===== src/rtl/rf_pkg.sv =====
// Shared definitions for the per-core register-file slot array.
package rf_pkg;

  typedef enum logic [2:0] {
    OP_NOP    = 3'd0,
    OP_FETCH  = 3'd1,
    OP_LOCK   = 3'd2,
    OP_UNLOCK = 3'd3,
    OP_WRITE  = 3'd4,
    OP_INVAL  = 3'd5
  } rf_op_e;

  typedef struct packed {
    logic valid;
    logic retrieving;
    logic locked;
  } rf_flags_t;

  localparam int unsigned FLAG_W = $bits(rf_flags_t);

  // Packed slot layout, MSB to LSB: flags, tag, value.
  function automatic int unsigned slot_w(input int unsigned tag_w, input int unsigned val_w);
    return FLAG_W + tag_w + val_w;
  endfunction

  function automatic int unsigned tag_off(input int unsigned val_w);
    return val_w;
  endfunction

  function automatic int unsigned flags_off(input int unsigned tag_w, input int unsigned val_w);
    return tag_w + val_w;
  endfunction

endpackage


===== src/rtl/rf_rr_arb.sv =====
// Round-robin arbiter with a registered grant that holds while stalled.
module rf_rr_arb #(
  parameter int unsigned N = 4,
  localparam int unsigned NUM_W = $clog2(N)
) (
  input  logic             clk,
  input  logic             rst,
  input  logic [N-1:0]     req,
  input  logic             ready,
  output logic             gnt_valid,
  output logic [NUM_W-1:0] gnt_num
);

  logic             valid_q, valid_d;
  logic [NUM_W-1:0] num_q, num_d;
  logic [NUM_W-1:0] ptr_q, ptr_d;
  logic [N-1:0]     avail;
  logic             hs;
  int unsigned      idx;

  always_comb begin
    hs      = valid_q & ready;
    ptr_d   = ptr_q;
    avail   = req;
    valid_d = valid_q;
    num_d   = num_q;
    idx     = 0;
    if (hs) begin
      ptr_d = (32'(num_q) == N - 1) ? '0 : num_q + 1'b1;
      avail[num_q] = 1'b0;
    end
    if (!valid_q || ready) begin
      valid_d = 1'b0;
      // Scan farthest-first so the slot nearest the pointer wins last.
      for (int unsigned k = 0; k < N; k++) begin
        idx = (32'(ptr_d) + N - 1 - k) % N;
        if (avail[NUM_W'(idx)]) begin
          valid_d = 1'b1;
          num_d   = NUM_W'(idx);
        end
      end
    end
  end

  always_ff @(posedge clk or posedge rst) begin
    if (rst) begin
      valid_q <= 1'b0;
      num_q   <= '0;
      ptr_q   <= '0;
    end else begin
      valid_q <= valid_d;
      num_q   <= num_d;
      ptr_q   <= ptr_d;
    end
  end

  assign gnt_valid = valid_q;
  assign gnt_num   = num_q;

endmodule


===== src/rtl/rf_slot_array.sv =====
// Per-core slot array: command port, round-robin memory fetch, packed state export.
module rf_slot_array import rf_pkg::*; #(
  parameter int unsigned NCORES = 4,
  parameter int unsigned TAG_W  = 16,
  parameter int unsigned VAL_W  = 16,
  localparam int unsigned NUM_W = $clog2(NCORES),
  localparam int unsigned W     = slot_w(TAG_W, VAL_W)
) (
  input  logic                clk,
  input  logic                rst,
  input  logic                cmd_valid,
  input  logic [2:0]          cmd_op,
  input  logic [NUM_W-1:0]    cmd_num,
  input  logic [TAG_W-1:0]    cmd_tag,
  input  logic [VAL_W-1:0]    cmd_data,
  output logic                cmd_ack,
  output logic                cmd_err,
  output logic                mem_req_valid,
  input  logic                mem_req_ready,
  output logic [NUM_W-1:0]    mem_req_num,
  output logic [TAG_W-1:0]    mem_req_tag,
  input  logic                mem_rsp_valid,
  input  logic [NUM_W-1:0]    mem_rsp_num,
  input  logic [VAL_W-1:0]    mem_rsp_data,
  input  logic [NUM_W-1:0]    rd_num,
  output logic                rd_valid,
  output logic                rd_retrieving,
  output logic                rd_locked,
  output logic [TAG_W-1:0]    rd_tag,
  output logic [VAL_W-1:0]    rd_val,
  output logic [NCORES*W-1:0] rf_out
);

  logic [NCORES-1:0] v_q, v_d, r_q, r_d, l_q, l_d, iss_q, iss_d;
  logic [TAG_W-1:0]  tag_q [NCORES];
  logic [TAG_W-1:0]  tag_d [NCORES];
  logic [VAL_W-1:0]  val_q [NCORES];
  logic [VAL_W-1:0]  val_d [NCORES];
  logic              ack_q, ack_d, err_q, err_d;
  logic              arb_valid;
  logic [NUM_W-1:0]  arb_num;
  logic              hs, known, legal, apply, in_range;
  rf_op_e            op;
  logic [W-1:0]      rd_slot;

  rf_rr_arb #(.N(NCORES)) u_arb (
    .clk       (clk),
    .rst       (rst),
    .req       (r_q & ~iss_q),
    .ready     (mem_req_ready),
    .gnt_valid (arb_valid),
    .gnt_num   (arb_num)
  );

  always_comb begin
    op       = rf_op_e'(cmd_op);
    in_range = 32'(cmd_num) < NCORES;
    known    = 1'b0;
    legal    = 1'b0;
    case (op)
      OP_FETCH, OP_WRITE, OP_INVAL: begin
        known = 1'b1;
        legal = in_range && !l_q[cmd_num] && !r_q[cmd_num];
      end
      OP_LOCK, OP_UNLOCK: begin
        known = 1'b1;
        legal = in_range;
      end
      default: ;
    endcase
    apply = cmd_valid && known && legal;
    ack_d = apply;
    err_d = cmd_valid && known && !legal;
    hs    = arb_valid && mem_req_ready;

    v_d   = v_q;
    r_d   = r_q;
    l_d   = l_q;
    iss_d = iss_q;
    tag_d = tag_q;
    val_d = val_q;
    // Legality used pre-cycle state, so a slot taking a response can only see LOCK/UNLOCK.
    for (int unsigned i = 0; i < NCORES; i++) begin
      if (mem_rsp_valid && mem_rsp_num == NUM_W'(i) && r_q[i] && iss_q[i]) begin
        val_d[i] = mem_rsp_data;
        v_d[i]   = 1'b1;
        r_d[i]   = 1'b0;
        iss_d[i] = 1'b0;
      end
      if (hs && arb_num == NUM_W'(i)) iss_d[i] = 1'b1;
      if (apply && cmd_num == NUM_W'(i)) begin
        case (op)
          OP_FETCH: begin
            tag_d[i] = cmd_tag;
            v_d[i]   = 1'b0;
            r_d[i]   = 1'b1;
            iss_d[i] = 1'b0;
          end
          OP_LOCK:   l_d[i] = 1'b1;
          OP_UNLOCK: l_d[i] = 1'b0;
          OP_WRITE: begin
            tag_d[i] = cmd_tag;
            val_d[i] = cmd_data;
            v_d[i]   = 1'b1;
          end
          OP_INVAL:  v_d[i] = 1'b0;
          default: ;
        endcase
      end
    end
  end

  always_ff @(posedge clk or posedge rst) begin
    if (rst) begin
      v_q   <= '0;
      r_q   <= '0;
      l_q   <= '0;
      iss_q <= '0;
      ack_q <= 1'b0;
      err_q <= 1'b0;
      for (int unsigned i = 0; i < NCORES; i++) begin
        tag_q[i] <= '0;
        val_q[i] <= '0;
      end
    end else begin
      v_q   <= v_d;
      r_q   <= r_d;
      l_q   <= l_d;
      iss_q <= iss_d;
      ack_q <= ack_d;
      err_q <= err_d;
      tag_q <= tag_d;
      val_q <= val_d;
    end
  end

  always_comb begin
    rf_out  = '0;
    rd_slot = '0;
    for (int unsigned i = 0; i < NCORES; i++) begin
      rf_out[i*W +: W] = {v_q[i], r_q[i], l_q[i], tag_q[i], val_q[i]};
    end
    for (int unsigned i = 0; i < NCORES; i++) begin
      if (rd_num == NUM_W'(i)) rd_slot = rf_out[i*W +: W];
    end
  end

  assign rd_valid      = rd_slot[W-1];
  assign rd_retrieving = rd_slot[W-2];
  assign rd_locked     = rd_slot[W-3];
  assign rd_tag        = rd_slot[tag_off(VAL_W) +: TAG_W];
  assign rd_val        = rd_slot[VAL_W-1:0];

  assign cmd_ack       = ack_q;
  assign cmd_err       = err_q;
  assign mem_req_valid = arb_valid;
  assign mem_req_num   = arb_num;
  // A FETCHING, un-issued slot rejects every tag-changing command, so the held tag is stable.
  assign mem_req_tag   = tag_q[arb_num];

endmodule


===== config.mk =====
export PLATFORM = ihp-sg13g2
export DESIGN_NAME = rf_slot_array
export DESIGN_NICKNAME = d
export VERILOG_FILES = /design/src/rtl/rf_pkg.sv /design/src/rtl/rf_rr_arb.sv /design/src/rtl/rf_slot_array.sv
export SDC_FILE = /design/constraint.sdc
export NUM_CORES = 1
export LEC_CHECK = 0
export ABC_AREA = 1
export ABC_CLOCK_PERIOD_IN_PS = 3900
export BUFFER_PORTS_ARGS = -buffer_cell sg13g2_buf_4
export CAP_MARGIN = 20
export CORE_UTILIZATION = 50
export CTS_CLUSTER_DIAMETER = 50
export DETAILED_ROUTE_END_ITERATION = 8
export HOLD_SLACK_MARGIN = 0.02
export MAX_ROUTING_LAYER = Metal4
export PLACE_DENSITY = 0.78
export SLEW_MARGIN = 20
export SYNTH_ARGS = -nofsm -noshare
export SYNTH_HDL_FRONTEND = slang
export SYNTH_HIERARCHICAL = 1
export SYNTH_SLANG_ARGS = --single-unit

===== constraint.sdc =====
create_clock -name clk -period 3.9 [get_ports clk]
set_clock_uncertainty 0.05 [all_clocks]
set_input_delay 0.39 -clock clk [delete_from_list [all_inputs] [get_ports clk]]
set_output_delay 0.39 -clock clk [all_outputs]
set_load 0.02 [all_outputs]

==> metrics.yaml <==
outcome: "finished with violations"
failed_checks: "max-fanout violations"
rows: 46
wl_metal2_um: 21400
ys_types: 25
syn_area_mm2: 0.0154
min_period_ps: 2120
final_area_mm2: 0.0207
hold_path_class: "input port to register"
cts_buffers: 49
clkLatencyLatePin_ps: 370
synthToLayoutAreaGrowth_pct: 34.7
grt_util_all_layers: 0.180
cp_common_cell: "buf_4"
drv_fanout: 1
die_area_mm2: 0.0443
ir_worst_vdd_mv: 24.5
synth_top_area_frac: 0.481
tightest_slew_ps: 559
num_vias: 9064
yosys.area.top_type: "dfrbpq_1"
cp_slowest_stage_delay_ps: 460
grt-busiest-layer: "Metal2"
synth_fp_nets: 1161
max_cap_violations: 0
path_cells: "buf_4, nor2b_1, buf_2, buf_1, a22oi_1, nand2_1, buf_4"
switchingPower_mw: 1.83
cellPowerDensity_mw_per_mm2: 319
grt-ovfl-total: 0
fmax_mhz: 471
final-setup-viol-count: 0
num_io_pins: 258
start_util: 0.506
cts-root-buf: "buf_8"
antenna_found_initial: 0
cts_resized: 0
grt_pass1_wl_um: 66500
maxSlewViolCount: 0
holdWs_ps: 137
hold_viol_final: 0
worstSetupStartpointType: "input port"
rsz0062_at_grt: "no"
clk_pin_slew_worst_paths_ps: 30
use_metal2: 0.318
grt_max_degree: 17
synth_seq_area_share: 0.481
intPower_mw: 4.78
wl_per_cell_um: 30.2
critical_path.top_delay_family: "buffers and inverters"
cts_hold_buf: 0
drt_pre_antenna_iters: 4
crit_buf_inv: 4
drc: 0
layout.nets: 1509
routed_via_density: 6.23
place_area_mm2: 0.0192
synth_area_leaders: "dfrbpq_1, nand2_1, a22oi_1"
first_global_vias: 9005
period_share: 0.545
cts_buffer_depth: 3
critical_path_class: "input port to primary output"
required_ps: 3460
drive_gt1_frac: 0.224
fillers: 1505
grt_use_metal3: 0.211
cts_tree: "done"
p_sw_frac: 0.277
num_antenna_cells: 0
h-tree-depth: 5
drtIter0Drc: 588
place_congestion: 0.745
crit_fanout: 8
cts_setup_buffers: 0
dieHeight_um: 210
ys_seq_elements: 151
grtUsagemetal4: 0.00370
route.metal3.wl_um: 20200
fin_tns_setup_ps: 0
yosysWarnings: 4
postSynthAreaPerCell_um2: 14.0
seq_area_mm2: 0.00740
numPortBuffers: 257
p_leak_nw: 770
combPwrFrac: 0.270
crit_arrival_ps: 1680
cts_sinks: 151
end_kind: "primary output"
nWellTaps: 0
coreArea_mm2: 0.0304
netlist_instances: 1099
dp_hpwl_um: 35000
ant_nets: 0
critPathSlowestCell: "nor2b_1"
metal4_length_um: 2300
relSlewSlack: 0.777
clkPwrFrac: 0.267
drt_wl_total_um: 43900
fp.dieW_um: 210
multi_input_area_mm2: 0.00690
seqPwrFrac: 0.463
power_mw: 6.61
[cell usage after synthesis, drive strengths merged]
cell,instances
nand3b,1
nor2b,74
nand2,414
and3,1
nand4,4
a22oi,106
o21ai,19
and2,2
a21oi,17
inv,52
buf,75
nor3,70
nand2b,2
nor2,36
dfrbpq,151
nand3,75
[worst reg2reg max path, delay by kind of cell (launching register included)]
kind | cells | stage delay, ps
simple gates | 8 | 910
compound gates | 1 | 120
buf+inv | 3 | 520
flops | 1 | 240
[metal layers]
metal / vias up / part of all wire
Metal5: - / 0
Metal4: 0 / 0.052
Metal3: 329 / 0.46
Metal2: 4278 / 0.49
Metal1: 4457 / -
[power by group through the flow]
stage / combinational, mW / clock (mW) / sequential, mW
3_5_place_dp: 1.79 / 0 / 3.06
2_1_floorplan: 0.653 / 0 / 3.18
5_1_grt: 1.92 / 1.84 / 3.10
6_report: 1.79 / 1.77 / 3.06
4_1_cts: 1.79 / 1.77 / 3.05
3_3_place_gp: 1.76 / 0 / 3.06
[kinds of logic (layout without fill, tap and decap cells)]
| family | Yosys count | in the layout | share of synthesized area |
|---|---|---|---|
| DFF | 151 | 151 | 0.481 |
| and+or+nand+nor | 679 | 679 | 0.351 |
| buffers and inverters | 127 | 482 | 0.0702 |
| AOI/OAI and AO/OA | 142 | 142 | 0.0974 |
[per-stage QoR]
step                      setup WS (ps)  std cells   util
after floorplan                     763       1099      -
after global placement             1670       1396  0.631
after detailed placement           1620       1396  0.631
after CTS                          1810       1454  0.682
after global routing               1660       1454  0.682
final                              1780       1454  0.682
[sequential cells by signal (all words and copies together) (netlist names)]
name,count
cmd_ack,1
cmd_err,1
iss_q,4
l_q,4
r_q,4
rf_out,128
u_arb/gnt_num,2
u_arb/gnt_valid,1
u_arb/ptr_q,2
v_q,4
[cell type report]
cell class	instances	share of cell area
inverter	52	0.0140
multi-input combinational	821	0.333
timing repair buffer	372	0.220
sequential	151	0.357
clock inverter	9	0.00237
clock buffer	49	0.0726
[final timing paths]
check	slack [ps]	startpoint	to	depth (start not counted)
setup reg to reg	1940	r_q[1]	rf_out[90]	12
hold / removal	140	cmd_op[0]	l_q[3]	2
max in group asynchronous	2470	rst	rf_out[118]	6
hold reg to reg	260	rf_out[120]	rf_out[120]	2
setup / recovery	1780	rd_num[1]	rd_tag[6]	7
min in group asynchronous	270	rst	u_arb/ptr_q[0]	2
[placed cells by master, fill, tap and decap left out, drive strengths merged]
cell type and instances:
a21oi 17, a22oi 106, and2 2, and3 1, buf 421, dfrbpq 151, inv 61, nand2 414
nand2b 2, nand3 75, nand3b 1, nand4 4, nor2 36, nor2b 74, nor3 70, o21ai 19
Note: power is estimated with default switching activity, not from simulation.
